$ cat config.mk
export PLATFORM = asap7
export DESIGN_NAME = bmd_256_latency_stats
export DESIGN_NICKNAME = d
export VERILOG_FILES = /design/src/rtl/bmd_latency_pkg.sv /design/src/rtl/bmd_latency_hist.sv /design/src/rtl/bmd_256_latency_stats.sv
export SDC_FILE = /design/constraint.sdc
export NUM_CORES = 1
export LEC_CHECK = 0
export BUFFER_PORTS_ARGS = -buffer_cell BUFx2_ASAP7_75t_R
export CAP_MARGIN = 20
export CELL_PAD_IN_SITES_DETAIL_PLACEMENT = 0
export CELL_PAD_IN_SITES_GLOBAL_PLACEMENT = 2
export CORE_ASPECT_RATIO = 0.8
export CORE_MARGIN = 0.75
export CORE_UTILIZATION = 42
export CORNER = TC
export CTS_BUF_LIST = BUFx4_ASAP7_75t_R
export DETAILED_ROUTE_END_ITERATION = 16
export PLACE_DENSITY_LB_ADDON = 0.3
export SETUP_SLACK_MARGIN = 2.0
export SKIP_CTS_REPAIR_TIMING = 1
export SYNTH_ARGS = -nofsm -noshare
export SYNTH_HDL_FRONTEND = slang
export SYNTH_SLANG_ARGS = --single-unit
$ cat constraint.sdc
# times in ps, capacitances in fF
create_clock -name clk -period 1340 [get_ports clk]
set_input_delay 268 -clock clk [delete_from_list [all_inputs] [get_ports clk]]
set_output_delay 268 -clock clk [all_outputs]
set_load 0.5 [all_outputs]
$ cat src/rtl/bmd_latency_pkg.sv
// Shared definitions for the BMD echo latency statistics block: default widths,
// FSM state encoding and histogram geometry.
package bmd_latency_pkg;

    localparam int CNT_W_DEF  = 40;
    localparam int ADDR_W_DEF = 13;
    localparam int HIST_BINS  = 8;
    localparam int HIST_BIN_W = 16;

    typedef enum logic [1:0] {
        IDLE = 2'd0,
        RD   = 2'd1,
        WAIT = 2'd2,
        CALC = 2'd3
    } lat_state_t;

endpackage

$ cat src/rtl/bmd_latency_hist.sv
// Latency histogram: eight saturating 16-bit bins of 2^HIST_SHIFT cycles each,
// the last bin collecting everything beyond the range of the others.
module bmd_latency_hist
    import bmd_latency_pkg::*;
#(
    parameter int CNT_W      = CNT_W_DEF,
    parameter int HIST_SHIFT = 4
) (
    input  logic                             clk,
    input  logic                             rst_n,
    input  logic [CNT_W-1:0]                 latency,
    input  logic                             strobe,
    input  logic                             clear,
    output logic [HIST_BINS*HIST_BIN_W-1:0]  hist_counts
);

    logic [CNT_W-1:0]      shifted;
    logic [2:0]            bin;
    logic [HIST_BIN_W-1:0] bin_cnt;

    always_comb begin
        shifted = latency >> HIST_SHIFT;
        bin     = (shifted > CNT_W'(HIST_BINS - 1)) ? 3'(HIST_BINS - 1) : shifted[2:0];
        bin_cnt = hist_counts[int'(bin)*HIST_BIN_W +: HIST_BIN_W];
    end

    always_ff @(posedge clk or negedge rst_n) begin
        if (!rst_n) begin
            hist_counts <= '0;
        end else if (clear) begin
            hist_counts <= '0;
        end else if (strobe && (bin_cnt != '1)) begin
            hist_counts[int'(bin)*HIST_BIN_W +: HIST_BIN_W] <= bin_cnt + 1'b1;
        end
    end

endmodule

$ cat src/rtl/bmd_256_latency_stats.sv
// Echo round-trip latency measurement: fetches the send timestamp from BRAM,
// subtracts it from the arrival time and keeps min/max/sum/count statistics.
// Optional histogram enabled by defining BMD_LATENCY_HIST_EN.
module bmd_256_latency_stats
    import bmd_latency_pkg::*;
#(
    parameter int CNT_W      = CNT_W_DEF,
    parameter int ADDR_W     = ADDR_W_DEF,
    parameter int RD_LAT     = 2,
    parameter int HIST_SHIFT = 4
) (
    input  logic                             clk,
    input  logic                             rst_n,
    input  logic                             latency_reset_signal,
    input  logic [CNT_W-1:0]                 latency_counter,
    input  logic                             echo_valid,
    input  logic [ADDR_W-1:0]                echo_tag,
    output logic                             echo_ready,
    output logic                             bram_reb,
    output logic [ADDR_W-1:0]                bram_rd_addr,
    input  logic [CNT_W-1:0]                 bram_rd_data,
    output logic                             lat_valid,
    output logic [CNT_W-1:0]                 lat_value,
    output logic [CNT_W-1:0]                 lat_min,
    output logic [CNT_W-1:0]                 lat_max,
    output logic [CNT_W+15:0]                lat_sum,
    output logic [31:0]                      lat_count,
    output logic                             lat_sat,
    output logic [HIST_BINS*HIST_BIN_W-1:0]  hist_counts
);

    localparam int SUM_W = CNT_W + 16;

    function automatic logic [SUM_W-1:0] sat_sum(input logic [SUM_W:0] s);
        return s[SUM_W] ? '1 : s[SUM_W-1:0];
    endfunction

    function automatic logic [31:0] sat_cnt(input logic [32:0] c);
        return c[32] ? '1 : c[31:0];
    endfunction

    lat_state_t        state;
    logic [1:0]        wait_cnt;
    logic [ADDR_W-1:0] tag_p0;
    logic [CNT_W-1:0]  arrival_p0;
    logic [CNT_W-1:0]  stamp_p1;
    logic [CNT_W-1:0]  latency_p2;
    logic [SUM_W:0]    sum_ext_p2;
    logic [32:0]       cnt_ext_p2;

    // Modulo subtraction makes a wrapped time base produce the true positive latency.
    always_comb begin
        latency_p2 = arrival_p0 - stamp_p1;
        sum_ext_p2 = {1'b0, lat_sum} + {17'd0, latency_p2};
        cnt_ext_p2 = {1'b0, lat_count} + 33'd1;
    end

    assign bram_rd_addr = tag_p0;

    always_ff @(posedge clk or negedge rst_n) begin
        if (!rst_n) begin
            state      <= IDLE;
            wait_cnt   <= '0;
            tag_p0     <= '0;
            arrival_p0 <= '0;
            stamp_p1   <= '0;
            echo_ready <= 1'b1;
            bram_reb   <= 1'b0;
            lat_valid  <= 1'b0;
            lat_value  <= '0;
            lat_min    <= '1;
            lat_max    <= '0;
            lat_sum    <= '0;
            lat_count  <= '0;
            lat_sat    <= 1'b0;
        end else if (latency_reset_signal) begin
            state      <= IDLE;
            wait_cnt   <= '0;
            echo_ready <= 1'b1;
            bram_reb   <= 1'b0;
            lat_valid  <= 1'b0;
            lat_value  <= '0;
            lat_min    <= '1;
            lat_max    <= '0;
            lat_sum    <= '0;
            lat_count  <= '0;
            lat_sat    <= 1'b0;
        end else begin
            lat_valid <= 1'b0;
            case (state)
                // IDLE -> RD: capture tag and arrival time
                IDLE: begin
                    if (echo_valid) begin
                        tag_p0     <= echo_tag;
                        arrival_p0 <= latency_counter;
                        echo_ready <= 1'b0;
                        bram_reb   <= 1'b1;
                        state      <= RD;
                    end
                end
                RD: begin
                    wait_cnt <= '0;
                    state    <= WAIT;
                end
                // WAIT -> CALC: stamp sampled on the last read-latency edge
                WAIT: begin
                    if (wait_cnt == 2'(RD_LAT - 1)) begin
                        stamp_p1 <= bram_rd_data;
                        bram_reb <= 1'b0;
                        state    <= CALC;
                    end else begin
                        wait_cnt <= wait_cnt + 1'b1;
                    end
                end
                // CALC -> IDLE: publish result and fold into statistics
                CALC: begin
                    lat_valid  <= 1'b1;
                    lat_value  <= latency_p2;
                    if (latency_p2 < lat_min) lat_min <= latency_p2;
                    if (latency_p2 > lat_max) lat_max <= latency_p2;
                    lat_sum    <= sat_sum(sum_ext_p2);
                    lat_count  <= sat_cnt(cnt_ext_p2);
                    if (sum_ext_p2[SUM_W] || cnt_ext_p2[32]) lat_sat <= 1'b1;
                    echo_ready <= 1'b1;
                    state      <= IDLE;
                end
                default: state <= IDLE;
            endcase
        end
    end

`ifdef BMD_LATENCY_HIST_EN
    bmd_latency_hist #(
        .CNT_W      (CNT_W),
        .HIST_SHIFT (HIST_SHIFT)
    ) u_hist (
        .clk         (clk),
        .rst_n       (rst_n),
        .latency     (latency_p2),
        .strobe      ((state == CALC) && !latency_reset_signal),
        .clear       (latency_reset_signal),
        .hist_counts (hist_counts)
    );
`else
    assign hist_counts = '0;
`endif

endmodule

; ---- Word-level counts from Yosys, hierarchy flattened
; Cells that the tools add are included.
[classes]
n_lt_le_gt_ge = 2
eq_ne = 7
muxes = 33
reduce_logical = 18
add_sub_neg = 4
bitwise_logic = 1
[op_table]
columns = operator, n
row1 = $mux W40, 8
row2 = $mux W56, 3
row3 = $mux W32, 3
row4 = $add A56 B40 Y57, 1
row5 = $gt A40 B40 Y1, 1
row6 = $lt A40 B40 Y1, 1
row7 = $sub A40 B40 Y40, 1
row8 = $add A32 B1 Y33 const B, 1
row9 = $reduce_and A2 Y1, 6
row10 = $mux W1, 10
row11 = $mux W2, 5
row12 = $ne A3 B3 Y1 const B, 3
row13 = $reduce_and A3 Y1, 3
row14 = $reduce_bool A3 Y1, 3
row15 = $pmux W2 S4, 1
row16 = $reduce_bool A2 Y1, 4
row17 = $eq A2 B1 Y1 const B, 2
row18 = $eq A2 B2 Y1 const B, 2
row19 = $pmux W1 S2, 2
row20 = $pmux W2 S2, 1
row21 = $add A2 B1 Y2 const B, 1
row22 = $logic_not A2 Y1, 1
row23 = $logic_or A1 B1 Y1, 1
row24 = $not A1 Y1, 1
[totals]
regBits = 309
inputBits = 97

; ---- Longest topological paths before layout
; Gate-level depths: netlist (run 1).
[depth]
depth_word = 6
mapped_depth = 26
mapped_depth_nobuf = 24

; ---- Worst setup path before layout (run 1)
; No wires, ideal clock.
[synth_timing]
path_type = register -> register
from = register stamp_p1[0]
to = register lat_sat
t_arrival_ps = 892.3
path_buffers = 2
synth_period_minus_slack_ps = 911.1
setup_time_ps = 18.8
path_slack_ps = 428.9
path_stages_with_launch = 25
path_cell_list = DFFASRHQNx1 > BUFx2 > INVx1 > AND2x2 > FAx1 > FAx1 > FAx1 > INVx1 > FAx1 > INVx1 > OA211x2 > OA21x2 > OA33x2 > OA33x2 > MAJx2 > MAJx2 > OA211x2 > OAI21x1 > AOI211x1 > OA21x2 > OA21x2 > NOR2x1 > BUFx2 > OA21x2 > OA21x2
[synth_via]
elab_chain_len = 5
[synth_rtl]
columns = element, line_no
row1 = "start, declared", bmd_256_latency_stats.sv:46  ; logic [CNT_W-1:0] stamp_p1;
row2 = "start signal, assigned", bmd_256_latency_stats.sv:108  ; stamp_p1 <= bram_rd_data;
row3 = $sub A40 B40 Y40, bmd_256_latency_stats.sv:53  ; latency_p2 = arrival_p0 - stamp_p1;
row4 = $add A56 B40 Y57, bmd_256_latency_stats.sv:54  ; sum_ext_p2 = {1'b0, lat_sum} + {17'd0, latency_p2};
row5 = $logic_or A1 B1 Y1, bmd_256_latency_stats.sv:123  ; if (sum_ext_p2[SUM_W] || cnt_ext_p2[32]) lat_sat <= 1'b1;
row6 = $reduce_bool A2 Y1 (no source line), --
row7 = $reduce_and A2 Y1 (no source line), --
row8 = "end signal, assigned", bmd_256_latency_stats.sv:75  ; lat_sat <= 1'b0;
row9 = "end signal, assigned", bmd_256_latency_stats.sv:87  ; lat_sat <= 1'b0;
row10 = "end signal, assigned", bmd_256_latency_stats.sv:123
row11 = "end, declared", bmd_256_latency_stats.sv:28  ; output logic lat_sat,
; No other way between the ends.
; A chain may end at the register's enable or synchronous reset.

; ---- Worst setup path after layout (run 1)
[layout_timing]
from = register stamp_p1[1]
to = register lat_sum[2]
[layout_via]
elab_chain_len = 5
[layout_rtl]
columns = element, line_no
row1 = $sub A40 B40 Y40, bmd_256_latency_stats.sv:53
row2 = $add A56 B40 Y57, bmd_256_latency_stats.sv:54
row3 = $mux W56, bmd_256_latency_stats.sv:35  ; return s[SUM_W] ? '1 : s[SUM_W-1:0];
row4 = $mux W56, bmd_256_latency_stats.sv:90  ; case (state)
row5 = $mux W56, bmd_256_latency_stats.sv:76  ; end else if (latency_reset_signal) begin
row6 = "end signal, assigned", bmd_256_latency_stats.sv:121  ; lat_sum <= sat_sum(sum_ext_p2);
row7 = "end, declared", bmd_256_latency_stats.sv:26  ; output logic [CNT_W+15:0] lat_sum,
; No other way between the ends. The select of a mux whose other input is x is not followed.

==> results.md, run 1 <==
- H-Tree Depth: 2
- Number of global-route vias before repair: 26900
- Fin crit share: 0.794
- Crit path cell chain: INVx1 -> FAx1 -> FAx1 -> FAx1 -> INVx1 -> FAx1 -> INVx1 -> OA211x2 -> OA21x2 -> OA33x2 -> OA33x2 -> MAJx2 -> MAJx2 -> OA211x2 -> OAI21x1 -> AOI211x1 -> OA21x2 -> OA21x2 -> NOR2x1 -> BUFx3 -> OA21x2 -> AO21x1
- WHS Path Cells: 1
- Max-slew violations: 0
- Skew-Pair Late Insertion Delay: 111 ps
- Unrepaired setup endpoints after global routing: false
- Top FF cell, synth: DFFASRHQNx1
- Die width: 35.0 um
- Slew HR: 0.101
- CP max stage cell: FAx1
- Status: completed
- Crit path max fanout: 24
- Dpl cell area: 412 um^2
- Final Net Count: 3642
- Worst path top cell family by delay: adder cells
- Hold Path End: lat_sum[55]
- Congestion Overflow GR: 0
- Count of input and output buffers: 321
- Unique masters post-synth: 42
- Design Area, Final: 423 um^2
- MaxCap Viol Count: 0
- Final min period: 1064 ps
- PwrDens: 3180 mW/mm^2
- Area of the die: 992 um^2
- Simple-Gate Fraction of Synth Area: 0.245
- Routed length per placed instance: 2.83 um
- Post-DP HPWL: 8370 um
- IO Pins: 450
- Site Rows: 99
- Root Driver: BUFx4
- TritonCTS clock tree: done
- Global-route wire length before repair: 15800 um
- Final hold vios: 0
- Worst-margin pin slew: 288 ps
- # fillers: 4885
- Ys async rst share: 1.00
- Area of the mapped netlist: 378 um^2
- Data arrival, critical path: 1151 ps
- Clock Skew: 9.76 ps
- Startpoint types: flop
- Clock slew at reported path FFs: 19 ps
- Ys Warns: 1
- Main combinational cell family by area after synthesis: compound AO/OA/AOI/OAI gates
- Core Area: 895 um^2
- Register bit total from synthesis: 309
- Drt drc: 0
- Req. time, crit path: 1427 ps
- Die H: 28.3 um
- Largest net degree at the start of global routing: 124
- Worst r2r dst: lat_sum[2]
- Vias per Instance: 8.05
- Worst path bufs/invs: 4
- Seq/Total Area, Yosys: 0.310
- GPL Wtd Cong: 0.601
- Antenna Diode Count: 0
- Hold Crit Start: lat_sum[55]
- Synthesized instance count: 2942
- CP Class: flop to flop
- FF-to-FF path depth: 22
- Share of layout cells above drive strength 1: 0.360
- Layout overhead on the synthesized area: 11.9%
- DR pass1 iterations: 5
- XOR/XNOR Fraction of Synth Area: 0.0841
- Compound-cell area share of the yosys netlist: 0.257
- Setup tns final: 0 ps
- Largest stage delay, worst path: 175 ps
- Worst r2r src: stamp_p1[1]
- Adder-cell share of the synthesized area: 0.0199
- Maximum VDD drop: 965 uV
- Hold WC Path Type: flop to flop
- Avg Cell Area, Syn: 0.128 um^2
- Clk sink count: 309
- Clock Path Buffers: 3
- Initial core utilization: 0.422
- Crit end category: flop
- Worst setup margin: 276 ps
- Count of final setup violators: 0
- Post-route antenna net violation count: 0
- Total track usage: 0.127
- Pre-CTS setup slack: 289 ps
- DRT iter0 DRCs: 768
- Pleak: 337 nW
- Num CTS Buffers: 58
- DR vias: 30900
- Max Fclk: 940 MHz
- Total Wirelength: 10800 um
- R2R setup slack: 276 ps
-- cells in the final DEF (no fill, tap or decap), types with 76 or more instances in the layout --
cell type / instances
AND2x2: 243
AND3x1: 76
AO21x1: 228
BUFx2: 320
BUFx4: 87
DFFASRHQNx1: 309
INVx1: 328
NAND2x1: 106
NOR2x1: 212
OA211x2: 83
OA21x2: 134
OR3x1: 122
TIEHIx1: 309
TIELOx1: 128
XNOR2x2: 175
-- cells in the mapped netlist, types with 67 or more instances --
master,number,area [um^2]
AND3x1,76,6.65
BUFx2,234,17.1
OR3x1,122,10.7
NAND2x1,106,9.27
INVx1,330,14.4
OR2x2,67,5.86
XNOR2x2,175,28.1
DFFASRHQNx1,309,117
AO21x1,228,19.9
AND2x2,243,21.3
OA21x2,134,13.7
OA211x2,83,9.68
NOR2x1,212,18.5
-- through the flow --
stage	utilization	cells	hold slack (ps)	power, W
after floorplan	-	3377	58.0	0.000987
after global placement	0.461	3728	62.2	0.00110
after detailed placement	0.461	3728	61.6	0.00111
after CTS	0.472	3833	62.1	0.00134
after global routing	0.472	3834	64.1	0.00139
final	0.472	3834	62.7	0.00134
-- cells by family (layout without fill, tap and decap cells) --
group / count (synthesis) / in the layout
AO/OA/AOI/OAI: 811 / 811
XOR/XNOR: 198 / 198
adder cells (fa/ha/maj): 55 / 55
buffers and inverters: 564 / 773
flip-flops: 309 / 309
other: 2 / 437
AND/OR/NAND/NOR: 1003 / 1003
-- worst max path at each step --
| stage | startpoint | to | slack (ps) | cells past startpoint |
|---|---|---|---|---|
| 6_report | stamp_p1[1] | lat_sum[2] | 276 | 22 |
| 5_1_grt | stamp_p1[0] | lat_sum[9] | 235 | 23 |
| 4_1_cts | stamp_p1[0] | lat_sum[18] | 281 | 23 |
| 3_5_place_dp | stamp_p1[1] | lat_sum[18] | 289 | 22 |
| 3_3_place_gp | stamp_p1[0] | lat_sum[18] | 309 | 23 |
| 2_1_floorplan | stamp_p1[0] | lat_sat | 429 | 24 |
-- layer usage --
layer	track usage	routed length, um	up-vias
M7	0	0	-
M6	0	0	0
M5	0.0259	372	2
M4	0.0346	1120	424
M3	0.254	5160	2152
M2	0.304	4190	17300
M1	-	-	10900
-- report_power, final --
group          total, W  internal, W  switching [W]
clock          0.000230     0.000118       0.000112
sequential     0.000270     0.000230      0.0000405
combinational  0.000842     0.000378       0.000463
-- registers in the layout, summed over array words and instances (netlist names) --
signal	cells
lat_sum	56
arrival_p0	40
lat_max	40
lat_min	40
lat_value	40
stamp_p1	40
lat_count	32
bram_rd_addr	13
state	2
wait_cnt	2
bram_reb	1
echo_ready	1
lat_sat	1
lat_valid	1
-- layout make-up --
class	instances	area, um^2	area share
well taps	248	7.23	0.0171
clock inverters	18	1.12	0.00266
clock buffers	87	8.88	0.0210
inverters	330	14.5	0.0342
tie cells	437	19.1	0.0452
flip-flops and latches	309	117	0.277
repair buffers	338	25.7	0.0609
multi-input cells	2067	229	0.542
-- worst reg2reg max path: cells and delay by family, from the launching register on --
family                   cells  stage delay [ps]
flip-flops                   1               87
AND/OR/NAND/NOR              1               42
adder cells (fa/ha/maj)      6              390
buffers and inverters        4              151
AO/OA/AOI/OAI               11              373
Power figures use the tool's default switching activity.
==> run 2: changes to the inputs <==
Settings changed: CORE_UTILIZATION 42 to 39.
Clock period 1340 ps to 1070 ps, I/O delays scaled along.
==> results.md, run 2 (same netlist as run 1, synthesis figures left out) <==
- Fin Hold WS: 63.0 ps
- Final min period: 952 ps
- Number of global-route vias before repair: 27100
- Routed length per placed instance: 2.91 um
- Max-slew violations: 0
- Unrepaired setup endpoints after global routing: false
- Data arrival, critical path: 1043 ps
- Global-route wire length before repair: 16100 um
- Biggest register: lat_sum
- MaxCap Viol Count: 0
- Startpoint types: flop
- WL M4: 1080 um
- DR vias: 31200
- Maximum VDD drop: 1120 uV
- Largest stage delay, worst path: 84 ps
- Final Net Count: 3650
- Total track usage: 0.122
- Die H: 29.3 um
- Crit end category: flop
- Worst-margin pin slew: 242 ps
- Clock Skew: 11.4 ps
- Final Util: 0.442
- Count of final setup violators: 0
- Req. time, crit path: 1161 ps
- H-Tree Depth: 2
- Hold WC Path Type: flop to flop
- CP dominant cell by count: INVx1
- Flip-flop count of the largest register after layout: 56
- M3 wire length: 5280 um
- Setup tns final: 0 ps
- Core Area: 958 um^2
- Die width: 36.3 um
- Largest net degree at the start of global routing: 106
- Slew HR: 0.244
- Placed Cells: 3742
- Final non-filler cell total: 3844
- Max Fclk: 1050 MHz
- IO Pins: 450
- Vias per Instance: 8.12
- Area of the die: 0.00106 mm^2
- Clk sink count: 309
- Congestion Overflow GR: 0
- TritonCTS clock tree: done
- Layout overhead on the synthesized area: 12.1%
- Post-route antenna net violation count: 0
- DR top layer: M5
- PwrDens: 3960 mW/mm^2
- Leading cell types in the layout, fill and taps excluded: 328 x INVx1, 320 x BUFx2, 309 x DFFASRHQNx1, 309 x TIEHIx1, 243 x AND2x2
- Total Wirelength: 11200 um
- Most common cell after layout, fill and taps aside: INVx1
- Fin crit share: 0.890
- CP max stage cell: DFFASRHQNx1
- Initial core utilization: 0.394
- Share of layout cells above drive strength 1: 0.360
- Clock Path Buffers: 3
- Drt drc: 0
- Antenna Diode Count: 0
- # fillers: 5118
- Post-DP HPWL: 8650 um
- Root Driver: BUFx4
- Clock slew at reported path FFs: 18 ps
- DRT iter0 DRCs: 725
- CP Class: flop to flop
- Final hold vios: 0
- Crit path max fanout: 24
- Skew-Pair Late Insertion Delay: 114 ps
- WL M2: 4410 um
- Site Rows: 102
- Count of input and output buffers: 321
- Num CTS Buffers: 57
- Pleak: 338 nW
- GPL Wtd Cong: 0.594
- Status: completed
- Pwr Total: 0.00167 W
- DR pass1 iterations: 5
run 2: metrics by stage:
stage / setup slack (ps) / instance area, um^2
after floorplan: 159 / 397
after global placement: 31.9 / 413
after detailed placement: 22.1 / 413
after CTS: 13.6 / 422
after global routing: 87.3 / 423
final: 118 / 423
run 2: worst paths after layout:
check	cells past startpoint	from	slack, ps	to
worst max register to register	25	stamp_p1[0]	118	lat_sum[9]
max in group asynchronous	3	rst_n	717	lat_min[26]
worst max-delay path	25	stamp_p1[0]	118	lat_sum[9]
worst min register to register	1	lat_sum[55]	63	lat_sum[55]
min in group asynchronous	1	rst_n	104	lat_value[8]
worst min-delay path	1	lat_sum[55]	63	lat_sum[55]
run 2: worst max-delay path: cells and delay by family (launching register included):
kind            cells  cell delay [ps]
fa+ha+maj           5              174
buf+inv             6              181
xor+xnor            1               43
flops               1               84
compound gates     11              362
simple gates        2               70
run 2: layout make-up:
cell class                      count  area [um^2]  share of cell area
Inverter                          330         14.5              0.0342
Clock inverter                     15        0.977             0.00231
Timing Repair Buffer              347         26.6              0.0629
Tie cell                          437         19.1              0.0452
Tap cell                          256         7.46              0.0176
Clock buffer                       83         8.47              0.0200
Multi-Input combinational cell   2067          229               0.541
Sequential cell                   309          117               0.277
run 2: metal layers:
metal  vias to the layer above  track usage
M3                        2172        0.242
M7                           -            0
M1                       11000            -
M2                       17600        0.296
M4                         469       0.0288
M5                           0       0.0272
M6                           0            0
run 2: power by group:
part           switching (W)  leakage [nW]  total (W)  internal, W
registers          0.0000507          50.2   0.000338     0.000287
clock network       0.000141          10.9   0.000281     0.000141
logic               0.000578           277    0.00105     0.000476
total               0.000770           338    0.00167     0.000904
==> run 3: changes to the inputs <==
Settings changed: CAP_MARGIN 20 to 30, CORE_ASPECT_RATIO 0.8 to 1.4.
==> results.md, run 3 (same netlist as run 1, synthesis figures left out) <==
- Count of input and output buffers: 321
- M3 wire length: 5570 um
- Slew HR: 0.143
- Clock Skew: 10.1 ps
- Final Util: 0.442
- Skew-Pair Late Insertion Delay: 110 ps
- Hold Crit Start: lat_sum[0]
- Total track usage: 0.119
- DR vias: 30300
- Hold Path End: lat_sum[0]
- PwrDens: 3890 mW/mm^2
- Crit path max fanout: 24
- Most common cell after layout, fill and taps aside: INVx1
- Status: completed
- Crit end category: flop
- Final non-filler cell total: 3929
- DRT iter0 DRCs: 750
- GPL Wtd Cong: 0.589
- Area of the die: 0.00107 mm^2
- Placed Cells: 3832
- WL M4: 1010 um
- Largest net degree at the start of global routing: 116
- Global-route wire length before repair: 15900 um
- Worst-margin pin slew: 274 ps
- Hold WC Path Type: flop to flop
- Final hold vios: 0
- Clock Path Buffers: 3
- Drt drc: 0
- Total Wirelength: 10900 um
- WHS Path Cells: 1
- Pleak: 338 nW
- TritonCTS clock tree: done
- Antenna Diode Count: 0
- Data arrival, critical path: 1037 ps
- Clk sink count: 309
- Root Driver: BUFx4
- Worst r2r src: arrival_p0[0]
- Layout overhead on the synthesized area: 12.7%
- Max-slew violations: 0
- Biggest register: lat_sum
- Leading cell types in the layout, fill and taps excluded: 328 x INVx1, 320 x BUFx2, 309 x DFFASRHQNx1, 309 x TIEHIx1, 243 x AND2x2
- Maximum VDD drop: 992 uV
- Fin crit share: 0.887
- Worst r2r dst: lat_sum[2]
- Core Area: 964 um^2
- IO Pins: 450
- R2R setup slack: 121 ps
- Final Net Count: 3653
- Post-route antenna net violation count: 0
- Max Fclk: 1050 MHz
- Number of global-route vias before repair: 27300
- Vias per Instance: 7.72
- Setup tns final: 0 ps
- Post-DP HPWL: 8600 um
- Count of final setup violators: 0
- Die width: 27.8 um
- Req. time, crit path: 1158 ps
- Pwr Total: 0.00166 W
- Routed length per placed instance: 2.78 um
- Initial core utilization: 0.392
- FF-to-FF path depth: 24
- Die H: 38.3 um
- Share of layout cells above drive strength 1: 0.360
- Congestion Overflow GR: 0
- Num CTS Buffers: 56
- CP Class: flop to flop
- Flip-flop count of the largest register after layout: 56
- Final min period: 949 ps
- Unrepaired setup endpoints after global routing: false
- Site Rows: 136
- DR pass1 iterations: 7
- Clock slew at reported path FFs: 20 ps
- MaxCap Viol Count: 0
- WL M2: 4010 um
- Startpoint types: flop
- H-Tree Depth: 2
==> run 3: cell count changes in the layout (fill, tap and decap cells not counted), sizes merged <==
cell / before / now
BUF: 430 / 429
INV: 345 / 346
==> run 3: worst max path at each step <==
stage,from,end,slack (ps),depth (start not counted)
detailed placement,arrival_p0[0],lat_sum[15],26,22
finish,arrival_p0[0],lat_sum[2],121,24
global placement,arrival_p0[0],lat_sum[6],45,22
floorplan,stamp_p1[0],lat_sat,159,24
CTS,arrival_p0[0],lat_sum[2],19,22
global route,arrival_p0[0],lat_sum[2],93,24
==> run 3: layout make-up <==
cell class | count | area, um^2
clock buffers | 78 | 7.96
inverters | 330 | 14.5
repair buffers | 351 | 26.9
fillers | 5293 | 538
tie cells | 437 | 19.1
well taps | 341 | 9.94
flip-flops and latches | 309 | 117
clock inverters | 16 | 1.05
multi-input cells | 2067 | 229
==> run 3: worst max-delay path: stages (launching register included) <==
cell	delay, ps
DFFASRHQNx1	84
AND2x2	36
FAx1	35
INVx1	25
XNOR2x2	43
INVx1	28
FAx1	39
INVx1	26
FAx1	35
INVx1	25
OA211x2	42
OA21x2	18
OA33x2	37
OA33x2	42
MAJx2	31
MAJx2	32
OA211x2	37
OAI21x1	31
AOI211x1	34
OA21x2	34
OA21x2	32
NOR2x1	45
BUFx3	60
OA21x2	37
AO21x1	16
==> run 3: per-layer routing <==
metal  GRT usage  share of wire
M7             0         0.0015
M6             0              0
M5        0.0256          0.030
M4        0.0305          0.092
M3         0.257           0.51
M2         0.266           0.37
==> run 3: through the flow <==
step	worst slack (ps)	area [um^2]	hold slack, ps
after detailed placement	26.4	416	63.0
after CTS	19.2	425	62.7
after global placement	45.1	416	62.6
after floorplan	159	397	58.0
after global routing	93.3	425	64.4
final	121	425	63.1
==> run 3: report_power, final <==
part	total (W)	internal (W)	switching (W)
Clock	0.000268	0.000133	0.000135
Sequential	0.000335	0.000288	0.0000477
Combinational	0.00105	0.000476	0.000576
